--- src/rtl/fifo_ctrl.sv ---
// fifo_ctrl: sequencing controller for the byte FIFO.
//
// Two producers share the FIFO write port through an arbiter. One consumer
// drains the FIFO through a registered valid/ready output stage. The access
// pattern keeps the FIFO within its rules:
//   - never push in two back-to-back cycles;
//   - never pop an empty or just-filled FIFO;
//   - give the head data SETTLE cycles before it is popped.
//
// Configuration macro: FIFO_CTRL_RR_EN
//   defined   -> round-robin arbitration between the two requesters
//   undefined -> fixed priority, requester 0 wins (requester 1 can starve)
//
// Ports:
//   clk, rst                      clock, synchronous active-high reset
//   in0_valid/in0_data/in0_ready  requester 0 (ready = granted this cycle)
//   in1_valid/in1_data/in1_ready  requester 1
//   fifo_push_back, fifo_data_in  FIFO write port
//   fifo_pop_front, fifo_data_out FIFO read port
//   fifo_empty/full/error         FIFO status
//   out_valid, out_data, out_ready registered consumer interface
//   err                           sticky: fifo_error was seen high
module fifo_ctrl #(
    parameter int unsigned WIDTH  = 8,
    parameter int unsigned SETTLE = 2   // legal range 2..7
) (
    input  logic             clk,
    input  logic             rst,
    input  logic             in0_valid,
    input  logic [WIDTH-1:0] in0_data,
    output logic             in0_ready,
    input  logic             in1_valid,
    input  logic [WIDTH-1:0] in1_data,
    output logic             in1_ready,
    output logic             fifo_push_back,
    output logic [WIDTH-1:0] fifo_data_in,
    output logic             fifo_pop_front,
    input  logic [WIDTH-1:0] fifo_data_out,
    input  logic             fifo_empty,
    input  logic             fifo_full,
    input  logic             fifo_error,
    output logic             out_valid,
    output logic [WIDTH-1:0] out_data,
    input  logic             out_ready,
    output logic             err
);

    localparam logic [2:0] SettleCnt = 3'(SETTLE);

    logic             push_q;
    logic [2:0]       stable_cnt;
    logic             out_valid_q;
    logic [WIDTH-1:0] out_data_q;
    logic             err_q;

    logic             push_ok;
    logic             grant0;
    logic             grant1;
    logic             can_load;
    logic             pop;

`ifdef FIFO_CTRL_RR_EN
    // 1 = requester 1 was granted last, so requester 0 wins the next tie.
    logic last_grant;

    always_ff @(posedge clk) begin
        if (rst) begin
            last_grant <= 1'b1;
        end else if (grant0 || grant1) begin
            last_grant <= grant1;
        end
    end
`endif

    // Write side: combinational grant, one push at most every other cycle.
    always_comb begin
        push_ok = !rst && !push_q && !fifo_full;
        grant0  = 1'b0;
        grant1  = 1'b0;
        if (push_ok) begin
`ifdef FIFO_CTRL_RR_EN
            if (in0_valid && in1_valid) begin
                grant0 = last_grant;
                grant1 = !last_grant;
            end else begin
                grant0 = in0_valid;
                grant1 = in1_valid;
            end
`else
            grant0 = in0_valid;
            grant1 = in1_valid && !in0_valid;
`endif
        end
    end

    always_comb begin
        in0_ready      = grant0;
        in1_ready      = grant1;
        fifo_push_back = grant0 || grant1;
        if (grant0) begin
            fifo_data_in = in0_data;
        end else if (grant1) begin
            fifo_data_in = in1_data;
        end else begin
            fifo_data_in = '0;
        end
    end

    always_ff @(posedge clk) begin
        if (rst) begin
            push_q <= 1'b0;
        end else begin
            push_q <= fifo_push_back;
        end
    end

    // Read side: the head must sit non-empty and unpopped for SETTLE cycles.
    always_comb begin
        can_load       = !out_valid_q || out_ready;
        pop            = !rst && (stable_cnt == SettleCnt) && !fifo_empty && can_load;
        fifo_pop_front = pop;
    end

    always_ff @(posedge clk) begin
        if (rst) begin
            stable_cnt <= 3'd0;
        end else if (fifo_empty || pop) begin
            stable_cnt <= 3'd0;
        end else if (stable_cnt != SettleCnt) begin
            stable_cnt <= stable_cnt + 3'd1;
        end
    end

    always_ff @(posedge clk) begin
        if (rst) begin
            out_valid_q <= 1'b0;
            out_data_q  <= '0;
        end else if (pop) begin
            out_valid_q <= 1'b1;
            out_data_q  <= fifo_data_out;
        end else if (out_valid_q && out_ready) begin
            out_valid_q <= 1'b0;
        end
    end

    always_ff @(posedge clk) begin
        if (rst) begin
            err_q <= 1'b0;
        end else begin
            err_q <= err_q || fifo_error;
        end
    end

    assign out_valid = out_valid_q;
    assign out_data  = out_data_q;
    assign err       = err_q;

endmodule

--- config.mk ---
export PLATFORM = ihp-sg13g2
export DESIGN_NAME = fifo_ctrl
export DESIGN_NICKNAME = d
export VERILOG_FILES = /design/src/rtl/fifo_ctrl.sv
export SDC_FILE = /design/constraint.sdc
export NUM_CORES = 1
export LEC_CHECK = 0
export BUFFER_PORTS_ARGS = -buffer_cell sg13g2_buf_2
export CORE_AREA = 25 25 88 91
export DETAILED_ROUTE_END_ITERATION = 6
export DIE_AREA = 0 0 113 116
export GPL_TIMING_DRIVEN = 0
export PLACE_DENSITY_LB_ADDON = 0.12
export SKIP_LAST_GASP = 1
export SLEW_MARGIN = 15
export SYNTH_ARGS = -nofsm -noshare
export SYNTH_HDL_FRONTEND = slang
export SYNTH_SLANG_ARGS = --single-unit
export TNS_END_PERCENT = 30
--- constraint.sdc ---
create_clock -name clk -period 1 [get_ports clk]
set_clock_uncertainty 0.05 [all_clocks]
set_input_delay 0.1 -clock clk [delete_from_list [all_inputs] [get_ports clk]]
set_output_delay 0.1 -clock clk [all_outputs]
set_load 0.01 [all_outputs]
--- ihp-sg13g2_excerpts/config.mk ---
# Some lines of ihp-sg13g2/config.mk
# The design's config.mk overrides what is set with ?=.
export DONT_USE_CELLS += \
sg13g2_lgcp_1 \
sg13g2_sighold \
sg13g2_slgcp_1 \
sg13g2_dfrbp_2
export IO_PLACER_V ?= Metal2
export IO_PLACER_H ?= Metal3
export CORE_MARGIN ?= 17.5
export PLACE_DENSITY ?= 0.65
export MIN_ROUTING_LAYER    ?= Metal2
export MAX_ROUTING_LAYER    ?= Metal5
--- ihp-sg13g2_excerpts/tech.lef ---
# Some lines of ihp-sg13g2/lef/sg13g2_tech.lef
LAYER Metal1
  TYPE ROUTING ;
  DIRECTION HORIZONTAL ;
  PITCH 0.42 ;
  WIDTH 0.16 ;
END Metal1
LAYER Metal2
  TYPE ROUTING ;
  DIRECTION VERTICAL ;
  PITCH 0.48 ;
  WIDTH 0.20 ;
END Metal2
LAYER Metal3
  TYPE ROUTING ;
  DIRECTION HORIZONTAL ;
  PITCH 0.42 ;
  WIDTH 0.20 ;
END Metal3
LAYER Metal4
  TYPE ROUTING ;
  DIRECTION VERTICAL ;
  PITCH 0.48 ;
  WIDTH 0.20 ;
END Metal4
LAYER Metal5
  TYPE ROUTING ;
  DIRECTION HORIZONTAL ;
  PITCH 0.42 ;
  WIDTH 0.20 ;
END Metal5
# Some lines of ihp-sg13g2/lef/sg13g2_stdcell.lef
SITE CoreSite
  CLASS CORE ;
  SIZE 0.48 BY 3.78 ;
END CoreSite
--- ihp-sg13g2_excerpts/setRC.tcl ---
# Some lines of ihp-sg13g2/setRC.tcl
# Resistance in kohm and capacitance in pF, per um of wire. Final timing uses extracted values instead.
set_layer_rc -layer Metal2 -resistance 2.53519E-03 -capacitance 1.69121E-04
set_layer_rc -layer Metal3 -resistance 1.54329E-03 -capacitance 1.82832E-04
set_layer_rc -layer Metal4 -resistance 6.31424E-04 -capacitance 1.66454E-04
set_layer_rc -layer Metal5 -resistance 6.84051E-04 -capacitance 8.57431E-05
set_wire_rc -signal -resistance 2.07259E-03 -capacitance 1.73072E-04
set_wire_rc -clock -resistance 2.48603E-03 -capacitance 1.44812E-04
--- ihp-sg13g2_excerpts/cells.lib ---
/* Parts of the Liberty data used for synthesis and timing (excerpt, values as in the source).
   Cells: for some kinds of gate, the type with the most instances after synthesis (run 1). It also
   covers part of the worst setup path after synthesis (run 1). Delay tables are given for some arcs
   of that path, cut to the rows and columns near its slews and loads. Where several tables fit an
   arc's edges, the slowest sets its delay; tables that set no delay on this path are left out.
   Further tables are examples, with their first few index points only. Everything else is left out.
   */
/* ihp-sg13g2/lib/sg13g2_stdcell_typ_1p20V_25C.lib */
library (sg13g2_stdcell_typ_1p20V_25C) {
  delay_model : table_lookup;
  capacitive_load_unit (1,pf);
  leakage_power_unit : "1pW";
  time_unit : "1ns";
  voltage_unit : "1V";
  nom_temperature : 25;
  nom_voltage : 1.2;
  operating_conditions (sg13g2_stdcell_typ_1p20V_25C) {
    process : 1;
    temperature : 25;
    voltage : 1.2;
  }
  lu_table_template (TIMING_DELAY_7x7ds1) {
    variable_1 : input_net_transition;
    variable_2 : total_output_net_capacitance;
  }
  power_lut_template (passive_POWER_7x1ds1) {
    variable_1 : input_transition_time;
  }
  cell (sg13g2_and3_1) {
    area : 12.7008;
    pin (X) {
      direction : "output";
      function : "(A*B*C)";
      timing () {
        related_pin : "B";
        timing_sense : positive_unate;
        timing_type : combinational;
        cell_rise (TIMING_DELAY_7x7ds1) {
          index_1 ("0.0186, 0.0966");
          index_2 ("0.001, 0.0234");
          values ( \
            "0.0991048, 0.174572", \
            "0.129781, 0.205969" \
          );
        }
      }
    }
    pin (A) {
      direction : "input";
      capacitance : 0.00253572;
    }
    pin (B) {
      direction : "input";
      capacitance : 0.00251441;
    }
    pin (C) {
      direction : "input";
      capacitance : 0.00252248;
    }
  }
  cell (sg13g2_buf_8) {
    area : 23.5872;
    pin (X) {
      direction : "output";
      function : "A";
      timing () {
        related_pin : "A";
        timing_sense : positive_unate;
        timing_type : combinational;
        cell_rise (TIMING_DELAY_7x7ds1) {
          index_1 ("0.0186, 0.0966");
          index_2 ("0.001, 0.1872");
          values ( \
            "0.0558704, 0.128711", \
            "0.0936785, 0.167695" \
          );
        }
      }
    }
    pin (A) {
      direction : "input";
      capacitance : 0.00856578;
    }
  }
  cell (sg13g2_dfrbpq_1) {
    area : 48.9888;
    cell_leakage_power : 510.516;
    pin (Q) {
      direction : "output";
      function : "IQ";
      timing () {
        related_pin : "CLK";
        timing_sense : non_unate;
        timing_type : rising_edge;
        cell_rise (TIMING_DELAY_7x7ds1) {
          index_1 ("0.0186, 0.0966, 0.174");
          index_2 ("0.001, 0.0234, 0.039");
          values ( \
            "0.156312, 0.221556, 0.264872", \
            "0.193883, 0.259702, 0.303134", \
            "0.219552, 0.28525, 0.328671" \
          );
        }
      }
    }
    pin (CLK) {
      direction : "input";
      capacitance : 0.00276968;
      internal_power () {
        rise_power (passive_POWER_7x1ds1) {
          index_1 ("0.0186, 0.0966, 0.174");
          values ( \
            "0.0110468, 0.0106605, 0.0106869" \
          );
        }
      }
    }
    pin (D) {
      direction : "input";
      capacitance : 0.00141962;
    }
    pin (RESET_B) {
      direction : "input";
      capacitance : 0.00508666;
    }
    ff (IQ,IQN) {
      clear : "RESET_B'";
      clocked_on : "CLK";
      next_state : "D";
    }
  }
  cell (sg13g2_inv_1) {
    area : 5.4432;
    cell_leakage_power : 63.0032;
    pin (Y) {
      direction : "output";
      function : "!(A)";
    }
    pin (A) {
      direction : "input";
      capacitance : 0.00286745;
    }
  }
  cell (sg13g2_mux2_1) {
    area : 18.144;
    pin (X) {
      direction : "output";
      function : "(!S*A0)+(S*A1)";
      timing () {
        related_pin : "S";
        timing_sense : negative_unate;
        timing_type : combinational;
        when : "(A0 * !A1)";
        cell_fall (TIMING_DELAY_7x7ds1) {
          index_1 ("0.0186, 0.0966, 0.174");
          index_2 ("0.001, 0.0234");
          values ( \
            "0.138607, 0.204684", \
            "0.171992, 0.237997", \
            "0.193266, 0.259153" \
          );
        }
      }
    }
    pin (A0) {
      direction : "input";
      capacitance : 0.00278055;
    }
    pin (A1) {
      direction : "input";
      capacitance : 0.00288461;
    }
    pin (S) {
      direction : "input";
      capacitance : 0.00505031;
    }
  }
  cell (sg13g2_nor2b_1) {
    area : 9.072;
    cell_leakage_power : 130.258;
    pin (Y) {
      direction : "output";
      function : "!(A+!B_N)";
    }
    pin (A) {
      direction : "input";
      capacitance : 0.00292348;
    }
    pin (B_N) {
      direction : "input";
      capacitance : 0.00226593;
    }
  }
  cell (sg13g2_nor2b_2) {
    area : 12.7008;
    pin (Y) {
      direction : "output";
      function : "!(A+!B_N)";
      timing () {
        related_pin : "B_N";
        timing_sense : positive_unate;
        timing_type : combinational;
        cell_rise (TIMING_DELAY_7x7ds1) {
          index_1 ("0.0186, 0.0966");
          index_2 ("0.001, 0.0468, 0.078");
          values ( \
            "0.0785573, 0.213982, 0.30378", \
            "0.116584, 0.252127, 0.34221" \
          );
        }
      }
    }
    pin (A) {
      direction : "input";
      capacitance : 0.00567165;
    }
    pin (B_N) {
      direction : "input";
      capacitance : 0.00268047;
    }
  }
  cell (sg13g2_o21ai_1) {
    area : 9.072;
    cell_leakage_power : 126.64;
    pin (Y) {
      direction : "output";
      function : "!((A1+A2)*B1)";
    }
    pin (A1) {
      direction : "input";
      capacitance : 0.00337155;
    }
    pin (A2) {
      direction : "input";
      capacitance : 0.0033406;
    }
    pin (B1) {
      direction : "input";
      capacitance : 0.00320963;
    }
  }
}
Cells and area after synthesis (run 1), for the excerpt's cell types
- cells by type (cell ; count ; total area (sq um)):
    nor2b_1 ; 20 ; 181.4
    dfrbpq_1 ; 14 ; 685.8
    o21ai_1 ; 9 ; 81.6
    inv_1 ; 9 ; 49.0
    mux2_1 ; 8 ; 145.2
    buf_8 ; 1 ; 23.6
    and3_1 ; 1 ; 12.7
    nor2b_2 ; 1 ; 12.7
    other types (14) ; 33 ; 297.6
    total ; 96 ; 1489.6

Slew, load and delay along the worst setup path after synthesis (run 1)
OpenSTA, ideal clock, no wires.
- path type: flip-flop to flip-flop
- launch clock arrival: 0.0000 ns
- arc by arc (cell ; arc ; edge in and out ; slew at the input (ns) ; load (pF) ; arc delay (ns)):
    dfrbpq_1 ; CLK->Q ; rise->rise ; 0.0000 ; 0.0104 ; 0.1746
    nor2b_2 ; B_N->Y ; rise->rise ; 0.0532 ; 0.0116 ; 0.1268
    and3_1 ; B->X ; rise->rise ; 0.0708 ; 0.0087 ; 0.1458
    buf_8 ; A->X ; rise->rise ; 0.0542 ; 0.0408 ; 0.0888
    mux2_1 ; S->X ; rise->fall ; 0.0350 ; 0.0014 ; 0.1469
- data arrival time: 0.6830 ns
- data required time: 0.8283 ns
- slack: 0.1453 ns

==> results of run 1 <==
per-stage QoR:
step	area [um2]	setup TNS, ps	hold WS [ps]
floorplan	1580	0	158
global placement	2060	0	231
detailed placement	2100	-13.5	239
CTS	2170	-570	42.3
global route	2180	-1770	39.7
finish	2180	-710	44.4
worst paths after layout:
| path | to | slack [ps] | start |
|---|---|---|---|
| max | fifo_data_in[2] | -90 | push_q |
| min | err | 40 | fifo_error |
| max reg2reg | out_data[0] | 70 | stable_cnt[1] |
| min reg2reg | err | 270 | err |
area by class of cell:
class | count | area (um2) | area share
multi-input combinational | 66 | 680 | 0.312
inverter | 9 | 49.0 | 0.0225
clock buffer | 3 | 27.2 | 0.0125
buffer | 6 | 67.1 | 0.0308
timing repair buffer | 62 | 570 | 0.261
sequential | 14 | 686 | 0.314
tie | 14 | 102 | 0.0466
layer usage:
metal	wire [um]	global-route usage
Metal5	0	0
Metal3	1620	0.0608
Metal4	14	0
Metal2	2260	0.104
cell usage in the layout (no fill, tap or decap), types with 2 or more instances in the layout:
cell / count
o21ai_1: 9
tiehi: 14
buf_8: 2
nand2_1: 2
nand3_1: 8
mux2_1: 8
nor2_1: 6
nor3_1: 2
nor2b_1: 20
nand2b_1: 2
a21oi_1: 2
dfrbpq_1: 14
inv_1: 9
buf_1: 8
buf_2: 60
what timing repair did:
item | in CTS | in global routing
endpoints found under the setup margin | 10 | 12
pin swaps | 3 | 1
setup buffers | 3 | 1
resized for setup | 5 | 0
hold endpoints to repair | 0 | 0
logic make-up after synthesis:
group           Yosys count  share of synthesized area
flops                    14                      0.460
simple gates             46                      0.283
other cells               1                    0.00487
buf+inv                  15                     0.0780
compound gates           11                     0.0670
mux                       8                     0.0974
xor+xnor                  1                    0.00974
sequential cells by signal, indices dropped and copies added, names as in the netlist:
register and count:
out_data 8, stable_cnt 3, err 1, out_valid 1, push_q 1
worst reg2reg max path: cells and delay by family, from the launching register on:
family / cells / stage delay [ps]
multiplexers: 1 / 150
flip-flops: 1 / 220
buffers and inverters: 1 / 100
AND/OR/NAND/NOR: 2 / 310
power groups by stage:
stage          registers (W)  logic [W]  clock network, W
2_1_floorplan       0.000783  0.0000611                 0
3_3_place_gp        0.000783   0.000127                 0
3_5_place_dp        0.000783   0.000135                 0
4_1_cts             0.000766   0.000140          0.000171
5_1_grt             0.000765   0.000155          0.000190
6_report            0.000767   0.000140          0.000163
==> flow_summary.ini, run 1 <==
[run_status]
status = finished with violations
violations = negative setup slack

[detailed_routing]
viasPerCell = 4.55
detail_route.wl_per_cell_um = 22.4
drtPass1Iterations = 3
wl_um = 3890
first_iter_violations = 31
postRouteAntennaNets = 0
drt_drc_violations_left = 0
vias = 792

[power_and_ir_drop]
p_leak_nw = 126
finalPower_w = 0.00107
sequentialPowerShare = 0.717
p_comb_frac = 0.131
p_switching_w = 0.000169
irDropWorstVdd_uv = 4040
power_per_cell_area_nw_per_um2 = 490
p_clk_frac = 0.152
p_int_w = 0.000901
swShare = 0.158

[final_layout]
area_growth_pct = 46.4
finalNonFillerCells = 174
fill_cells = 236
fin_util = 0.544
drive_gt1_frac = 0.374
diodes = 0
nNetsFinal = 208

[critical_path]
cp-start-kind = register
cpPeakStageDelay_ps = 190
ff2ff_path_depth = 4
path_buf_inv = 3
critPathMaxFanout = 8
cp-end-kind = output port
required_ps = 850
cp_cell_sequence = nor3_2, nand3b_1, buf_2, buf_8, o21ai_1, buf_2
critical-path-top-delay-family = buffers and inverters
path_depth = 6
worst_path_most_repeated_cell = buf_2
cp_slowest_cell = dfrbpq_1
crit_type = reg -> out
cp.arrival_ps = 940

[synthesis]
yosys_register_bits = 14
netlist_instances = 96
synth_common_cells = nor2b_1 (20), dfrbpq_1 (14), inv_1 (9), o21ai_1 (9)
syn_area_um2 = 1490
ys.flop_type = dfrbpq_1
synth_area_per_cell_um2 = 15.5
ys_warn_count = 1
synthTopCellsByArea = dfrbpq_1 (46%), nor2b_1 (12%), mux2_1 (9.7%)
synth_area_leader_cell = dfrbpq_1
yosysTopAreaCellShare = 0.460
synth_cell_types = 22
yosysSeqAreaShare = 0.460
yosysMostFrequentCell = nor2b_1

[min_path]
hold_depth = 3
worstHoldPathType = in -> reg

[global_route]
grt_pass1_wl_um = 5570
antenna_found_initial = 0
track_usage = 0.0402
grt_max_degree = 9
overflow = 0
grt_pass1_vias = 797

[sta]
slew-limit-headroom = 0.928
finalMaxSlewViolations = 0
grt_setup_unrepaired = yes
fmax_mhz = 916
fin_ws_ps = -91.7
period_share = 1.09
setup_viol = 9
fanout_violations = 0
tightest_slew_ps = 180
layout_min_cycle_time_ps = 1090
final_hold_viol_count = 0

[cts]
clk_pin_slew_ps = 80
cts_root_buffer = buf_2
cts_tree = done
clock-sinks = 14
clkLatencyLatePin_ps = 160
cts_htree_levels = 1
cts_buffer_depth = 2
cts_buffers = 3
ctsHoldBuffers = 0

[floorplan]
die-area_um2 = 13100
die_x_um = 113
initial_utilization = 0.371
row_count = 17
coreArea_um2 = 4010
pin_count = 54
die_y_um = 116
nWellTaps = 0

[place]
gp_congestion = 0.581
preCtsSetupSlack_ps = -6.93
hpwl_um = 3340
dp_cells = 167
portBuffers = 53

[flow_run]
cap_violations = 0
No activity file was read; power rests on OpenSTA's default activity.
==> run 2: changes to the inputs <==
--- a/config.mk
+++ b/config.mk
@@ -6,9 +6,9 @@
 export NUM_CORES = 1
 export LEC_CHECK = 0
 export BUFFER_PORTS_ARGS = -buffer_cell sg13g2_buf_2
-export CORE_AREA = 25 25 88 91
+export CORE_AREA = 18 18 81 84
 export DETAILED_ROUTE_END_ITERATION = 6
-export DIE_AREA = 0 0 113 116
+export DIE_AREA = 0 0 99 102
 export GPL_TIMING_DRIVEN = 0
 export PLACE_DENSITY_LB_ADDON = 0.12
 export SKIP_LAST_GASP = 1
==> run 2 against run 1 <==
  * The run still ends with negative setup slack unresolved
  * Count of clock-buffer cells in the layout stayed put
  * Fmax is 1.8% lower
  * Clock power rose by 3%
  * Sequential share of layout area increased by 0.24 points
  * Critical path depth down 1
  * Die area is 23% lower
  * Worst setup slack got worse by 20 ps
  * Hold slack lost 3.6 ps
  * Flip-flop and latch count did not move
  * Utilization is 0.41 points lower
  * Non-clock buffer count decreased by 2
  * Largest cell class unchanged
==> flow_summary.ini, run 2 (synthesis results as in run 1) <==
[place]
gp_congestion = 0.534
portBuffers = 53
placed_area_um2 = 2100
preCtsSetupSlack_ps = -75.5
hpwl_um = 3080

[sta]
layout_min_cycle_time_ps = 1110
setup_viol = 9
period_share = 1.11
fanout_violations = 0
grt_setup_unrepaired = yes
final_hold_viol_count = 0
slew-limit-headroom = 0.936
tightest_slew_ps = 161
fin_ws_ps = -111
finalMaxSlewViolations = 0
fmax_mhz = 900

[cts]
cts_buffers = 3
cts_tree = done
cts_buffer_depth = 2
clk_pin_slew_ps = 80
cts_htree_levels = 1
ctsHoldBuffers = 0
cts_root_buffer = buf_2
clock-sinks = 14
clkLatencyLatePin_ps = 170

[global_route]
track_usage = 0.0529
grt_pass1_wl_um = 5790
grt_pass1_vias = 884
overflow = 0
antenna_found_initial = 0
grt_max_degree = 9

[critical_path]
critical-path-top-delay-family = buffers and inverters
path_buf_inv = 2
crit_type = reg -> out
cp_cell_sequence = nor3_2, nand3b_1, buf_4, o21ai_1, buf_2
cp-start-kind = register
required_ps = 850
cp.arrival_ps = 960
cp-end-kind = output port
critPathMaxFanout = 8
cpPeakStageDelay_ps = 190
cp_slowest_cell = dfrbpq_1

[floorplan]
die-area_um2 = 10100
die_y_um = 102
row_count = 17
initial_utilization = 0.371
nWellTaps = 0
die_x_um = 99
pin_count = 54
coreArea_um2 = 4010

[final_layout]
fin_util = 0.540
nNetsFinal = 206
fin_area_um2 = 2160
layout_commonest_cell = buf_2
diodes = 0
final_cell_mix = buf_2 (59), nor2b_1 (20), dfrbpq_1 (14), tiehi (14)
largest_reg_flops = 8
area_growth_pct = 45.3
drive_gt1_frac = 0.372

[power_and_ir_drop]
p_switching_w = 0.000174
p_leak_nw = 125
p_clk_frac = 0.156
p_comb_frac = 0.131
sequentialPowerShare = 0.713
p_int_w = 0.000901
power_per_cell_area_nw_per_um2 = 497
finalPower_w = 0.00108
irDropWorstVdd_uv = 5520
swShare = 0.162

[detailed_routing]
drt_drc_violations_left = 0
route.layer.metal2.wl_um = 2240
viasPerCell = 4.72
postRouteAntennaNets = 0
wl_metal4_um = 34
wl_um = 3630
vias = 811
detail_route.wl_per_cell_um = 21.1
wl_metal3_um = 1360
drtPass1Iterations = 4
first_iter_violations = 25

[min_path]
worstHoldPathType = in -> reg

[flow_run]
cap_violations = 0

[run_status]
violations = negative setup slack
status = finished with violations
run 2: changes by cell type in the layout (fill, tap and decap cells not counted), sizes merged:
cell / change
buf: -2
run 2: what timing repair did:
action / in CTS / in global routing
gates resized for setup: 5 / 0
cloned: 0 / 0
pin swaps: 6 / 0
endpoints found under the setup margin: 10 / 12
setup buffers: 3 / 0
run 2: metrics by stage:
step | hold WS (ps) | std cells | setup TNS [ps]
after floorplan | 158 | 109 | 0
after global placement | 229 | 162 | 0
after detailed placement | 234 | 167 | -522
after CTS | 37.6 | 172 | -448
after global routing | 34.3 | 172 | -1810
final | 40.7 | 172 | -579
run 2: worst paths after layout:
path                 startpoint         endpoint  slack, ps  cells past startpoint
setup reg to reg  stable_cnt[1]      out_data[4]         40                      4
setup / recovery         push_q  fifo_data_in[2]       -110                      5
hold reg to reg             err              err        270                      2
hold / removal       fifo_error              err         40                      3
run 2: worst register-to-register path, delay by kind of cell (launching register included):
family        cells  stage delay (ps)
mux               1              160
buf+inv           1              100
simple gates      2              330
flops             1              220
run 2: per-layer routing:
metal   share of wire  up-vias  track usage
Metal5              0        -            0
Metal2           0.62      344        0.147
Metal3           0.37       10       0.0725
Metal1              -      457            -
Metal4         0.0094        0            0
run 2: final cells by class:
cell class / instances / area [um2]
repair buffers: 61 / 562
tie cells: 14 / 102
clock buffers: 3 / 27.2
fillers: 245 / 1850
inverters: 9 / 49.0
plain buffers: 5 / 58.1
flip-flops and latches: 14 / 686
multi-input cells: 66 / 680
run 2: power groups by stage:
stage | combinational [W] | clock, W | sequential, W
2_1_floorplan | 0.0000611 | 0 | 0.000783
3_3_place_gp | 0.000126 | 0 | 0.000783
3_5_place_dp | 0.000133 | 0 | 0.000783
4_1_cts | 0.000140 | 0.000177 | 0.000765
5_1_grt | 0.000156 | 0.000197 | 0.000763
6_report | 0.000141 | 0.000168 | 0.000766
==> run 3: changes to the inputs <==
--- a/config.mk
+++ b/config.mk
@@ -6,9 +6,9 @@
 export NUM_CORES = 1
 export LEC_CHECK = 0
 export BUFFER_PORTS_ARGS = -buffer_cell sg13g2_buf_2
-export CORE_AREA = 18 18 81 84
+export CORE_AREA = 20 20 83 86
 export DETAILED_ROUTE_END_ITERATION = 6
-export DIE_AREA = 0 0 99 102
+export DIE_AREA = 0 0 103 106
 export GPL_TIMING_DRIVEN = 0
 export PLACE_DENSITY_LB_ADDON = 0.12
 export SKIP_LAST_GASP = 1
==> constraint.sdc (replaced) <==
create_clock -name clk -period 1.2 [get_ports clk]
set_clock_uncertainty 0.05 [all_clocks]
set_input_delay 0.12 -clock clk [delete_from_list [all_inputs] [get_ports clk]]
set_output_delay 0.12 -clock clk [all_outputs]
set_load 0.01 [all_outputs]
==> run 3 against run 2 <==
  * The flow now finishes without violations
  * Wire length increased by 5.2%
  * Count of clock-buffer cells in the layout unchanged
  * Combinational power decreased by 18%
  * Utilization increased by 3.5 points
  * Global-route usage decreased by 0.46 points
  * Hold slack improved by 23 ps
  * Sequential share of layout area decreased by 0.053 points
  * Register-to-register slack improved by 220 ps
  * Non-clock buffer count increased by 1
  * Power decreased by 17%
  * Highest routed layer unchanged
  * Design area increased by 0.17%
==> flow_summary.ini, run 3 (synthesis results as in run 1) <==
[power_and_ir_drop]
power_per_cell_area_nw_per_um2 = 412
p_leak_nw = 112
finalPower_w = 0.000893
irDropWorstVdd_uv = 5190

[sta]
fmax_mhz = 842
finalMaxSlewViolations = 0
setup_viol = 0
holdWs_ps = 63.5
final_hold_viol_count = 0
grt_setup_unrepaired = yes
fanout_violations = 0
slew-limit-headroom = 0.930
period_share = 0.990
tightest_slew_ps = 175
layout_min_cycle_time_ps = 1190

[floorplan]
nWellTaps = 0
die_x_um = 103
die_y_um = 106
row_count = 16
pin_count = 54
initial_utilization = 0.395
coreArea_um2 = 3770
die-area_um2 = 10900

[cts]
cts_htree_levels = 1
clkLatencyLatePin_ps = 170
cts_root_buffer = buf_2
ctsHoldBuffers = 0
cts_buffers = 3
cts_buffer_depth = 2
clk_pin_slew_ps = 70
clock-sinks = 14
cts_tree = done

[run_status]
status = completed

[critical_path]
cp-start-kind = register
cp-end-kind = output port
ff2ff_path_depth = 4
cp.arrival_ps = 1020
required_ps = 1030
critPathMaxFanout = 8
crit_type = reg -> out

[flow_run]
cap_violations = 0

[min_path]
worstHoldPathType = in -> reg
hold_depth = 3

[place]
placed_area_um2 = 2100
hpwl_um = 3220
portBuffers = 53
gp_congestion = 0.577
dp_cells = 167

[global_route]
track_usage = 0.0483
antenna_found_initial = 0
overflow = 0
grt_pass1_wl_um = 5720
grt_pass1_vias = 858
grt_max_degree = 9

[final_layout]
area_growth_pct = 45.6
finalNonFillerCells = 173
largest_reg_flops = 8
final_cell_mix = buf_2 (61), nor2b_1 (20), dfrbpq_1 (14), tiehi (14)
diodes = 0
drive_gt1_frac = 0.376
fin_area_um2 = 2170
nNetsFinal = 207
layout_commonest_cell = buf_2
fin_util = 0.575

[detailed_routing]
detail_route.wl_per_cell_um = 22.1
wl_um = 3820
viasPerCell = 4.71
first_iter_violations = 43
postRouteAntennaNets = 0
drtPass1Iterations = 4
vias = 814
drt_drc_violations_left = 0
run 3: final timing paths:
kind / start / end / slack (ps)
min: fifo_error / err / 60
max reg2reg: stable_cnt[1] / out_data[1] / 260
max: push_q / fifo_data_in[7] / 10
min reg2reg: err / err / 270
run 3: worst max-delay path, stage by stage (launching register included):
cell	delay, ps
dfrbpq_1	190
nor3_2	130
nand3b_1	120
buf_2	110
buf_8	90
o21ai_1	100
buf_2	120
run 3: what timing repair did:
item                       4_1_cts  5_1_grt
setup endpoints to repair        7        7
resized for setup                2        2
setup buffers                    0        3
pin swaps                        1        3
run 3: power breakdown:
part           internal (W)  switching [W]
Clock             0.0000504      0.0000872
Combinational     0.0000641      0.0000522
Sequential         0.000635     0.00000417
Total              0.000749       0.000144
run 3: routing by layer:
| metal | up-vias | track usage | wire (um) |
|---|---|---|---|
| Metal4 | 0 | 0 | 26 |
| Metal5 | - | 0 | 0 |
| Metal1 | 460 | - | - |
| Metal2 | 351 | 0.119 | 1890 |
| Metal3 | 3 | 0.0800 | 1910 |
run 3: final cells by class:
type / instances / area [um2]
inverter: 9 / 49.0
fill: 223 / 1610
tie: 14 / 102
multi-input combinational: 66 / 680
sequential: 14 / 686
timing repair buffer: 61 / 557
clock buffer: 3 / 27.2
buffer: 6 / 67.1
run 3: through the flow:
stage / setup slack (ps) / TNS, ps
floorplan: 345 / 0
global placement: 281 / 0
detailed placement: 64.9 / 0
CTS: 6.04 / 0
global route: -89.2 / -376
finish: 12.0 / 0
